File: src/rtl/peri_pkg.sv
`default_nettype none
// +----------------------------------------------------------------------+
// | peri_pkg -- shared types and defaults for the serial peripheral port |
// | Rev 1.0                                                              |
// +----------------------------------------------------------------------+
package peri_pkg;

  typedef enum logic [2:0] {
    IDLE  = 3'd0,
    SETUP = 3'd1,
    LOW   = 3'd2,
    HIGH  = 3'd3,
    HOLD  = 3'd4
  } peri_state_t;

  localparam int REQ_CPU    = 0;
  localparam int REQ_MIRROR = 1;

  localparam int PERI_WIDTH = 16;
  localparam int PERI_DIV   = 4;

endpackage
`default_nettype wire

File: src/rtl/rr_arb2.sv
`default_nettype none
// +----------------------------------------------------------------------+
// | rr_arb2 -- combinational two-way round-robin pick                    |
// | Rev 1.0                                                              |
// +----------------------------------------------------------------------+
module rr_arb2
  import peri_pkg::*;
(
  input  logic [1:0] req,
  input  logic       last_grant,
  output logic       grant_valid,
  output logic       grant_idx
);

  always_comb begin
    grant_valid = |req;
    grant_idx   = 1'(REQ_CPU);
    case (req)
      2'b01:   grant_idx = 1'(REQ_CPU);
      2'b10:   grant_idx = 1'(REQ_MIRROR);
      2'b11:   grant_idx = ~last_grant;
      default: grant_idx = 1'(REQ_CPU);
    endcase
  end

endmodule
`default_nettype wire

File: src/rtl/peri_serial_scheduler.sv
`default_nettype none
// +----------------------------------------------------------------------+
// | peri_serial_scheduler -- arbitrates two requesters onto P_CLOCK/DATA/CS |
// | Rev 1.0                                                              |
// +----------------------------------------------------------------------+
module peri_serial_scheduler
  import peri_pkg::*;
#(
  parameter int WIDTH = PERI_WIDTH,
  parameter int DIV   = PERI_DIV
) (
  input  logic             clock,
  input  logic             reset,
  input  logic [1:0]       req,
  input  logic [WIDTH-1:0] word0,
  input  logic [WIDTH-1:0] word1,
  output logic [1:0]       ack,
  output logic             busy,
  output logic             P_CLOCK,
  output logic             P_DATA,
  output logic             P_CS
);

  localparam int             IDX_W    = $clog2(WIDTH);
  localparam logic [7:0]     DIV_LAST = 8'(DIV - 1);
  localparam logic [IDX_W-1:0] IDX_TOP = IDX_W'(WIDTH - 1);
  localparam logic [IDX_W-1:0] IDX_ONE = IDX_W'(1);

  peri_state_t      state, state_nxt;
  logic [7:0]       cnt, cnt_nxt;
  logic [IDX_W-1:0] idx, idx_nxt;
  logic [WIDTH-1:0] shift, shift_nxt;
  logic             last_grant, last_grant_nxt;
  logic [1:0]       ack_nxt;
  logic             busy_nxt, pclk_nxt, pdata_nxt, pcs_nxt;

  logic             grant_valid, grant_idx;
  logic [WIDTH-1:0] sel_word;
  logic             dwell_done;

  rr_arb2 u_arb (
    .req         (req),
    .last_grant  (last_grant),
    .grant_valid (grant_valid),
    .grant_idx   (grant_idx)
  );

  assign sel_word   = grant_idx ? word1 : word0;
  assign dwell_done = (cnt == DIV_LAST);

  always_comb begin
    state_nxt      = state;
    cnt_nxt        = cnt + 8'd1;
    idx_nxt        = idx;
    shift_nxt      = shift;
    last_grant_nxt = last_grant;
    ack_nxt        = 2'b00;
    busy_nxt       = busy;
    pclk_nxt       = P_CLOCK;
    pdata_nxt      = P_DATA;
    pcs_nxt        = P_CS;

    case (state)
      IDLE: begin
        cnt_nxt = 8'd0;
        if (grant_valid) begin
          state_nxt          = SETUP;
          shift_nxt          = sel_word;
          idx_nxt            = IDX_TOP;
          last_grant_nxt     = grant_idx;
          ack_nxt[grant_idx] = 1'b1;
          busy_nxt           = 1'b1;
          pcs_nxt            = 1'b0;
          pclk_nxt           = 1'b0;
          pdata_nxt          = sel_word[WIDTH-1];
        end
      end
      SETUP, LOW: begin
        if (dwell_done) begin
          state_nxt = HIGH;
          cnt_nxt   = 8'd0;
          pclk_nxt  = 1'b1;
        end
      end
      HIGH: begin
        if (dwell_done) begin
          cnt_nxt  = 8'd0;
          pclk_nxt = 1'b0;
          if (idx == '0) begin
            state_nxt = HOLD;
            pdata_nxt = 1'b0;
          end else begin
            // Shift left so the next bit is always at the top of the register.
            state_nxt = LOW;
            idx_nxt   = idx - IDX_ONE;
            shift_nxt = shift << 1;
            pdata_nxt = shift[WIDTH-2];
          end
        end
      end
      HOLD: begin
        if (dwell_done) begin
          state_nxt = IDLE;
          cnt_nxt   = 8'd0;
          pcs_nxt   = 1'b1;
          busy_nxt  = 1'b0;
        end
      end
      default: begin
        state_nxt = IDLE;
        cnt_nxt   = 8'd0;
      end
    endcase
  end

  always_ff @(posedge clock) begin
    if (reset) begin
      state      <= IDLE;
      cnt        <= 8'd0;
      idx        <= IDX_TOP;
      shift      <= '0;
      last_grant <= 1'b1;
      ack        <= 2'b00;
      busy       <= 1'b0;
      P_CLOCK    <= 1'b0;
      P_DATA     <= 1'b0;
      P_CS       <= 1'b1;
    end else begin
      state      <= state_nxt;
      cnt        <= cnt_nxt;
      idx        <= idx_nxt;
      shift      <= shift_nxt;
      last_grant <= last_grant_nxt;
      ack        <= ack_nxt;
      busy       <= busy_nxt;
      P_CLOCK    <= pclk_nxt;
      P_DATA     <= pdata_nxt;
      P_CS       <= pcs_nxt;
    end
  end

endmodule
`default_nettype wire

File: config.mk
export PLATFORM = asap7
export DESIGN_NAME = peri_serial_scheduler
export DESIGN_NICKNAME = d
export VERILOG_FILES = /design/src/rtl/peri_pkg.sv /design/src/rtl/rr_arb2.sv /design/src/rtl/peri_serial_scheduler.sv
export SDC_FILE = /design/constraint.sdc
export NUM_CORES = 1
export LEC_CHECK = 0
export BUFFER_PORTS_ARGS = -buffer_cell BUFx2_ASAP7_75t_R
export CORE_MARGIN = 1.2
export CORE_UTILIZATION = 35
export CORNER = TC
export DETAILED_ROUTE_END_ITERATION = 10
export HOLD_SLACK_MARGIN = 5.0
export PLACE_DENSITY = 0.69
export SYNTH_ARGS = -nofsm -noshare
export SYNTH_HDL_FRONTEND = slang
export SYNTH_SLANG_ARGS = --single-unit
File: constraint.sdc
# times in ps, capacitances in fF
create_clock -name clock -period 270 [get_ports clock]
set_input_delay 27 -clock clock [delete_from_list [all_inputs] [get_ports clock]]
set_output_delay 27 -clock clock [all_outputs]
set_load 10 [all_outputs]
==> out/results.ini, run 1 <==
[drt]
dr.pass1.iters = 4
drc = 0
via_per_inst = 6.96
drt-wirelength-per-cell_um = 1.79
drt_iter0_markers = 98
drtAntennaViolNets = 0
drt-total-wl_um = 623
via_count = 2430

[placement]
place_congestion = 0.542
io_buffers = 41
place_area_um2 = 35.3
dpl.hpwl_um = 469

[outcome]
outcome = finished, final reports clean

[setup_path]
path_cells = OR4x1 -> OR2x2 -> OR3x1 -> XOR2x2 -> AND2x2
start_kind = register
crit_buf_inv = 0
required_ps = 312
cp_data_arrival_time_ps = 296
crit_path_end_kind = register
cp_top_family = simple AND/OR/NAND/NOR gates
max_stage_delay_ps = 68
slowest_stage = DFFHQNx1
setup.worst_path.class = reg2reg
crit_fanout = 4

[clocking]
cts.clk_slew.worst_paths_ps = 37
clock_latency_ps = 53
cts_setup_buffers = 0
cts_tree = built
cts_buffers = 5
clockRootBuffer = BUFx2
h-tree-depth = 2
clockBufferDepth = 2
cts.sinks = 37

[die]
start_util_pct = 36.6
fp.dieH_um = 11.7
rows = 33
core_um2 = 81.8
die_w_um = 11.7
io_pins = 42
die_area_um2 = 136

[synthesis]
netlist_area_um2 = 29.9
synth_area_leaders = DFFHQNx1 (36%), OA211x2 (8.2%), AO221x1 (7.3%), NAND2x1 (6.4%), NOR2x1 (6.4%)
synth_top_cell_area_share_pct = 36.0
synth_seq_cells = 37
synthMostInstantiatedCell = DFFHQNx1
ys_warn_count = 1
synth_common_cells = DFFHQNx1 (37), NAND2x1 (22), NOR2x1 (22)
yosysTopAreaCell = DFFHQNx1
async_flop_share_pct = 0
ys_types = 29
syn-num-nets = 265
syn_inst = 229
synthFlopType = DFFHQNx1
ys_seq_area_share_pct = 36.0
synth_area_per_cell_um2 = 0.131

[cells_and_area]
ff_latch_area_um2 = 10.8
diodes = 0
fill_cells = 403
postLayoutCellArea_um2 = 36.1
layout-drive-gt1-share_pct = 41.0
multiInputGateArea_um2 = 16.9
areaGrowthSynthToFinish_pct = 20.6
fin_nets = 318

[min_path]
hold_path.class = in2reg

[run]
maxCapViolCount = 0

[timing]
fin_crit_ps = 255
hold_viol_final = 0
rsz0062_at_grt = false
setup_viol = 0
clock_skew_ps = 6.19
final_max_slew_viol_count = 0
worst_pin_slew_ps = 75.1
finalCritPeriodShare_pct = 94.4
max-slew-margin-rel_pct = 76.5
max_freq_ghz = 3.93
setup-tns-final_ps = 0

[power]
irDropWorstVdd_mv = 2.95
power_w = 0.000346
pwr_density_cell_nw_per_um2 = 9570
p_leak_nw = 31.4

[grt]
grt_pass1_wl_um = 1020
grt_pass1_vias = 2258
grt_max_degree = 19
grt_remaining_overflow = 0
grt_usage_pct = 5.68

flip-flops by register name, indices dropped and copies added, names as in the netlist:
register and count:
busy 1, P_CS 1, ack 2, cnt 8, idx 4, last_grant 1
P_DATA 1, state 3, P_CLOCK 1, shift 15
layout by cell type, fill, tap and decap left out, drive strengths merged:
cell type / Yosys / layout
NAND2: 23 / 23
AND3: 13 / 13
NOR3: 1 / 1
NOR2: 23 / 23
OR3: 9 / 9
AOI211: 1 / 1
AO22: 1 / 1
AOI21: 3 / 3
OR4: 3 / 3
OAI21: 4 / 4
OA33: 1 / 1
AND4: 4 / 4
OR2: 2 / 2
OA211: 21 / 21
BUF: 20 / 74
DFFHQN: 37 / 37
INV: 12 / 12
AO32: 15 / 15
XOR2: 2 / 2
NAND3: 1 / 1
OA21: 2 / 2
AO221: 15 / 15
AND2: 11 / 11
AO21: 5 / 5
worst paths after layout:
check                           slack (ps)                     end  cells after the start                start
worst max register to register          15       cnt[7]$_SDFF_PP0_                      5    cnt[2]$_SDFF_PP0_
worst min register to register          59     P_DATA$_SDFFE_PP0P_                      1  P_DATA$_SDFFE_PP0P_
worst min-delay path                    14  shift[13]$_SDFFE_PP0P_                      3            word0[13]
worst max-delay path                    15       cnt[7]$_SDFF_PP0_                      5    cnt[2]$_SDFF_PP0_
cell type report:
| cell class | instances | area share, % |
|---|---|---|
| Tap cell | 66 | 5.33 |
| Clock buffer | 8 | 2.22 |
| Timing Repair Buffer | 66 | 14.4 |
| Sequential cell | 37 | 29.9 |
| Multi-Input combinational cell | 160 | 46.7 |
| Inverter | 12 | 1.45 |
kinds of logic after synthesis:
family | Yosys count | share of synthesized area [%]
XOR/XNOR | 2 | 1.07
AND/OR/NAND/NOR | 90 | 27.5
flip-flops | 37 | 36.0
buffers and inverters | 32 | 7.64
AO/OA/AOI/OAI | 68 | 27.8
worst register-to-register path, stage by stage (launching register included):
cell,delay [ps]
DFFHQNx1,68
OR4x1,54
OR2x2,33
OR3x1,35
XOR2x2,36
AND2x2,19
per-stage QoR:
stage	hold slack, ps	util, %	std cells	setup WS (ps)
global route	12.4	44.2	349	9.11
detailed placement	60.4	43.1	340	17.7
floorplan	56.4	-	229	0.447
finish	14.0	44.2	349	15.2
CTS	13.1	44.2	349	16.3
global placement	59.8	43.1	340	19.4
report_power, final:
group | switching, W | total [W] | internal [W]
combinational | 0.0000336 | 0.0000664 | 0.0000328
sequential | 0.00000657 | 0.000178 | 0.000171
clock | 0.0000538 | 0.000101 | 0.0000477
total | 0.0000939 | 0.000346 | 0.000252
timing repair:
action                                  4_1_cts  5_1_grt
endpoints found under the hold margin         2        0
gates resized for setup                       0        0
hold buffers                                  1        0
endpoints found under the setup margin        0        0
layer usage:
| metal | vias to the layer above | wire length [um] | track usage (%) |
|---|---|---|---|
| M7 | - | 0 | 0 |
| M6 | 0 | 0 | 0 |
| M5 | 0 | 30 | 1.91 |
| M4 | 35 | 51 | 1.79 |
| M3 | 151 | 301 | 10.9 |
| M2 | 1292 | 239 | 13.1 |
| M1 | 952 | - | - |
(Power assumes the default switching activity.)
==> run 2, diff against run 1 <==
RECOVER_POWER = 50   (was unset)
==> out/results.ini, run 2 (same netlist as run 1, synthesis figures left out) <==
[die]
core_um2 = 81.8  ; unchanged
die_area_um2 = 136  ; unchanged
fp.dieH_um = 11.7  ; unchanged
die_w_um = 11.7  ; unchanged
start_util_pct = 36.6  ; unchanged
rows = 33  ; unchanged
io_pins = 42  ; unchanged

[timing]
max-slew-margin-rel_pct = 76.6  ; +0.091 points
max_freq_ghz = 3.89  ; -0.89%
hold_viol_final = 0  ; unchanged
rsz0062_at_grt = false
setup_viol = 0  ; unchanged
fin_crit_ps = 257  ; +2.28 ps
worst_pin_slew_ps = 74.8  ; -0.293 ps
final_max_slew_viol_count = 0  ; unchanged
setup_slack_ps = 12.9  ; -2.28 ps
setup-tns-final_ps = 0  ; unchanged
clock_skew_ps = 6.23  ; +0.0353 ps
finalCritPeriodShare_pct = 95.2  ; +0.85 points

[cells_and_area]
layout_common_cells = BUFx2 (50), DFFHQNx1 (37), NOR2x1 (22), NAND2x1 (22), OA211x2 (21)
layout-drive-gt1-share_pct = 41.0  ; unchanged
largest_register_ffs = 15  ; unchanged
fin_nets = 318  ; unchanged
layout_commonest_cell = BUFx2
layoutNonFillerInstCount = 349  ; unchanged
diodes = 0  ; unchanged
regMostFlops = shift
areaGrowthSynthToFinish_pct = 20.5
reg_top3 = shift: 15 flops, cnt: 8 flops, idx: 4 flops
fill_cells = 405  ; +0.50%

[setup_path]
path_cells = OA211x2 -> BUFx2 -> OA21x2 -> OA211x2 -> AOI211x1
reg2reg_to = P_DATA$_SDFFE_PP0P_
crit_path_end_kind = register
startpoint = state[1]$_SDFFE_PP0P_
crit_fanout = 6  ; +2
setup.worst_path.class = reg2reg
start_kind = register
cp_data_arrival_time_ps = 294  ; -2 ps
r2r_cells = 5  ; unchanged
r2r_start = state[1]$_SDFFE_PP0P_
max_stage_delay_ps = 76  ; +8 ps
path_depth = 5  ; unchanged
slowest_stage = DFFHQNx1
crit_buf_inv = 1  ; +1
path_common_cell = OA211x2
cp_top_family = compound AO/OA/AOI/OAI gates
required_ps = 307  ; -4 ps
rrSetupSlack_ps = 13  ; -2 ps

[grt]
grt_pass1_vias = 2258  ; unchanged
grt_pass1_wl_um = 1020  ; unchanged
grt_usage_pct = 5.68  ; unchanged
grt_max_degree = 19  ; unchanged
grt_remaining_overflow = 0  ; unchanged

[clocking]
cts.sinks = 37  ; unchanged
cts_resized = 0  ; unchanged
clockBufferDepth = 2  ; unchanged
cts_setup_buffers = 0  ; unchanged
h-tree-depth = 2  ; unchanged
cts_buffers = 5  ; unchanged
cts_tree = built
cts.clk_slew.worst_paths_ps = 37  ; about the same
clock_latency_ps = 53  ; about the same
clockRootBuffer = BUFx2
holdBufCountCts = 1  ; unchanged

[power]
p_leak_nw = 31.3  ; -0.33%
pwr_density_cell_nw_per_um2 = 9570  ; about the same
irDropWorstVdd_mv = 2.94  ; about the same

[min_path]
whs_endpoint = shift[13]$_SDFFE_PP0P_
hold_path.class = in2reg
hold_depth = 3  ; unchanged
worstHoldStart = word0[13]

[drt]
via_count = 2422  ; -0.33%
dr.pass1.iters = 4  ; unchanged
drt_iter0_markers = 92  ; -6.1%
drc = 0  ; unchanged
drt-total-wl_um = 623  ; unchanged
drtAntennaViolNets = 0  ; unchanged
drt-wirelength-per-cell_um = 1.79  ; unchanged
via_per_inst = 6.94  ; -0.33%

[placement]
dp.cells = 340  ; unchanged
pre_cts_ws_ps = 17.7  ; unchanged
place_congestion = 0.542  ; unchanged
io_buffers = 41  ; unchanged
dpl.hpwl_um = 469  ; unchanged

[run]
maxCapViolCount = 0  ; unchanged

[outcome]
outcome = finished, final reports clean

run 2: cell types whose count changed in the layout (fill, tap and decap cells not counted):
cell	before	now
BUFx2	47	50
BUFx3	23	20
run 2: final cells by class:
type                            count  area (um^2)  area share [%]
Clock buffer                        8        0.802            2.22
Inverter                           12        0.525            1.45
Multi-Input combinational cell    160         16.9            46.7
Sequential cell                    37         10.8            29.9
Tap cell                           66         1.92            5.33
Timing Repair Buffer               66         5.18            14.3
run 2: worst register-to-register path: stages, from the launching register on:
cell and delay (ps):
DFFHQNx1 76, OA211x2 56, BUFx2 29, OA21x2 30, OA211x2 39, AOI211x1 15
run 2: worst max-delay path by stage:
stage	end	slack, ps
floorplan	shift[0]$_SDFFE_PP0P_	0.4
global placement	state[0]$_SDFFE_PP0P_	19
finish	P_DATA$_SDFFE_PP0P_	13
CTS	cnt[7]$_SDFF_PP0_	16
detailed placement	idx[2]$_SDFFE_PP1P_	18
global route	P_DATA$_SDFFE_PP0P_	6
run 2: per-stage QoR:
step	power (W)	hold slack (ps)	area, um^2	util, %
5_1_grt	0.000355	12.4	36.1	44.1
3_3_place_gp	0.000251	59.8	35.3	43.1
6_report	0.000345	14.0	36.1	44.1
4_1_cts	0.000347	13.1	36.1	44.2
2_1_floorplan	0.000235	56.4	30.0	-
3_5_place_dp	0.000251	60.4	35.3	43.1
run 2: layer usage:
layer | routed length (um) | share of wire [%] | vias to the layer above | track usage [%]
M3 | 302 | 48 | 147 | 10.9
M2 | 241 | 39 | 1288 | 13.1
M6 | 0 | 0 | 0 | 0
M7 | 0 | 0 | - | 0
M5 | 30 | 4.8 | 0 | 1.91
M4 | 49 | 7.9 | 35 | 1.79
M1 | - | - | 952 | -
run 2: power breakdown:
part	total, W	internal, W	switching, W
Clock	0.000102	0.0000477	0.0000538
Sequential	0.000178	0.000171	0.00000656
Combinational	0.0000660	0.0000324	0.0000336
Total	0.000345	0.000251	0.0000940
==> run 3, diff against run 2 <==
SYNTH_HIERARCHICAL = 1   (was unset)
SYNTH_MINIMUM_KEEP_SIZE = 0   (was unset)
==> out/results.ini, run 3 <==
[placement]
place_congestion = 0.531  ; -2.0%
place_area_um2 = 35.6  ; +1.0%
dp.cells = 358  ; +5.3%
dpl.hpwl_um = 451  ; -3.8%
io_buffers = 41  ; unchanged

[drt]
via_count = 2378  ; -1.8%
dr.pass1.iters = 2  ; -2
drc = 0  ; unchanged
drtAntennaViolNets = 0  ; unchanged
drt-total-wl_um = 597  ; -4.2%
drt-wirelength-per-cell_um = 1.63  ; -8.9%
via_per_inst = 6.48  ; -6.6%
drt_iter0_markers = 76  ; -17%

[die]
rows = 34  ; +3.0%
fp.dieH_um = 11.8  ; +0.86%
die_area_um2 = 138  ; +1.7%
io_pins = 42  ; unchanged
core_um2 = 85.3  ; +4.2%
start_util_pct = 35.9  ; -0.72 points
die_w_um = 11.8  ; +0.86%

[synthesis]
synthFlopType = DFFHQNx1
synthMostInstantiatedCell = DFFHQNx1
ys_seq_area_share_pct = 35.3  ; -0.77 points
synth_top_cell_area_share_pct = 35.3  ; -0.77 points
syn_inst = 246  ; +7.4%
netlist_area_um2 = 30.6  ; +2.2%
synth_area_per_cell_um2 = 0.124  ; -4.9%
ys_warn_count = 33  ; +32
ys_types = 30  ; +3.4%
synth_common_cells = DFFHQNx1 (37), AND2x2 (35), INVx1 (27)
syn-num-nets = 282  ; +6.4%
async_flop_share_pct = 0  ; unchanged
synth_seq_cells = 37  ; unchanged
synth_area_leaders = DFFHQNx1 (35%), AND2x2 (10%), OA21x2 (8.0%), AO221x1 (6.2%), OA211x2 (6.1%)
yosysTopAreaCell = DFFHQNx1

[grt]
grt_max_degree = 19  ; unchanged
grt_pass1_vias = 2295  ; +1.6%
grt_pass1_wl_um = 977  ; -3.7%
grt_usage_pct = 5.36  ; -0.32 points
grt_remaining_overflow = 0  ; unchanged

[min_path]
hold_depth = 3  ; unchanged
hold_path.class = in2reg

[setup_path]
slowest_stage = DFFHQNx1
crit_buf_inv = 1  ; unchanged
path_depth = 6  ; +1
cp_data_arrival_time_ps = 298  ; +4 ps
required_ps = 310  ; +3 ps
start_kind = register
path_cells = AND4x1 -> NAND3x2 -> OAI21x1 -> BUFx6f -> OA211x2 -> OA21x2
max_stage_delay_ps = 68  ; -8 ps
setup.worst_path.class = reg2reg
crit_fanout = 18  ; +12
r2r_cells = 6  ; +1
crit_path_end_kind = register
cp_top_family = simple AND/OR/NAND/NOR gates

[timing]
setup_viol = 0  ; unchanged
final_max_slew_viol_count = 0  ; unchanged
max_freq_ghz = 3.87  ; -0.47%
rsz0062_at_grt = false
worst_pin_slew_ps = 109  ; +33.9 ps
holdWs_ps = 15.5  ; +1.48 ps
clock_skew_ps = 6.73  ; +0.503 ps
fin_crit_ps = 258  ; +1.22 ps
max-slew-margin-rel_pct = 66.0  ; -11 points
hold_viol_final = 0  ; unchanged
finalCritPeriodShare_pct = 95.7  ; +0.45 points
setup-tns-final_ps = 0  ; unchanged

[cells_and_area]
layout_commonest_cell = BUFx2
reg_top3 = shift: 15 flops, cnt: 8 flops, idx: 4 flops
layoutNonFillerInstCount = 367  ; +5.2%
layout_common_cells = BUFx2 (49), DFFHQNx1 (37), AND2x2 (35)
layout-drive-gt1-share_pct = 51.5  ; +11 points
fin_nets = 334  ; +5.0%
largest_register_ffs = 15  ; unchanged
areaGrowthSynthToFinish_pct = 19.3
diodes = 0  ; unchanged
regMostFlops = shift
postLayoutCellArea_um2 = 36.5  ; +1.2%

[clocking]
cts.clk_slew.worst_paths_ps = 37  ; about the same
clockRootBuffer = BUFx2
clock_latency_ps = 54  ; about the same
h-tree-depth = 2  ; unchanged
holdBufCountCts = 1  ; unchanged
cts.sinks = 37  ; unchanged
cts_buffers = 5  ; unchanged
cts_tree = built
cts_setup_buffers = 0  ; unchanged
cts_resized = 0  ; unchanged
clockBufferDepth = 2  ; unchanged

[outcome]
outcome = finished, final reports clean

[power]
power_w = 0.000372  ; +7.7%
pwr_density_cell_nw_per_um2 = 10200  ; +6.4%
irDropWorstVdd_mv = 2.67  ; -9.4%
p_leak_nw = 33.1  ; +5.9%

[run]
maxCapViolCount = 0  ; unchanged

## run 3: cell types whose count changed after synthesis, moves of 5 or more
cell	previous run	this run
AO21x1	4	11
NOR2x1	22	10
BUFx2	15	8
NAND2x1	22	15
OA21x2	2	24
AO32x1	15	0
INVx1	12	27
AND2x2	11	35
OA211x2	21	16
## run 3: final timing paths
check                                           from                     end  slack, ps
worst min-delay path                           reset    P_CLOCK$_SDFFE_PP0P_         15
worst max register to register     cnt[3]$_SDFF_PP0_  shift[11]$_SDFFE_PP0P_         12
worst min register to register  P_CLOCK$_SDFFE_PP0P_    P_CLOCK$_SDFFE_PP0P_         59
worst max-delay path               cnt[3]$_SDFF_PP0_  shift[11]$_SDFFE_PP0P_         12
## run 3: worst reg2reg max path: cells and delay by family (launching register included)
| kind | cells | stage delay, ps |
|---|---|---|
| AND/OR/NAND/NOR | 2 | 75 |
| AO/OA/AOI/OAI | 3 | 75 |
| flip-flops | 1 | 68 |
| buffers and inverters | 1 | 27 |
## run 3: kinds of logic after synthesis
group / count (synthesis) / share of synthesized area (%)
and+or+nand+nor: 91 / 27.2
AOI/OAI and AO/OA: 72 / 26.8
buffers and inverters: 43 / 9.24
DFF: 37 / 35.3
xor gates and xnor gates: 3 / 1.57
## run 3: area by class of cell
type	instances	area (um^2)
inverter	28	1.24
multi-input combinational	166	17.0
timing repair buffer	60	4.68
sequential	37	10.8
clock buffer	8	0.846
tap	68	1.98
fill	452	48.7
## run 3: where the power goes
group | internal (W) | leakage, nW | switching (W) | total [W]
Sequential | 0.000173 | 8.21 | 0.00000460 | 0.000178
Clock | 0.0000533 | 1.02 | 0.0000544 | 0.000108
Combinational | 0.0000454 | 23.9 | 0.0000407 | 0.0000860
Total | 0.000272 | 33.1 | 0.0000997 | 0.000372
## run 3: layer usage
metal | wire (um) | vias to the layer above | GRT usage [%]
M7 | 0 | - | 0
M6 | 0 | 0 | 0
M5 | 24 | 0 | 1.83
M4 | 43 | 25 | 1.54
M3 | 272 | 106 | 10.4
M2 | 257 | 1296 | 12.4
M1 | - | 951 | -
## run 3: through the flow
step | util (%) | worst slack, ps
after CTS | 42.9 | 12.6
after detailed placement | 41.8 | 16.8
final | 42.8 | 11.7
after global routing | 42.8 | 4.54
after floorplan | - | 6.35
after global placement | 41.8 | 21.1
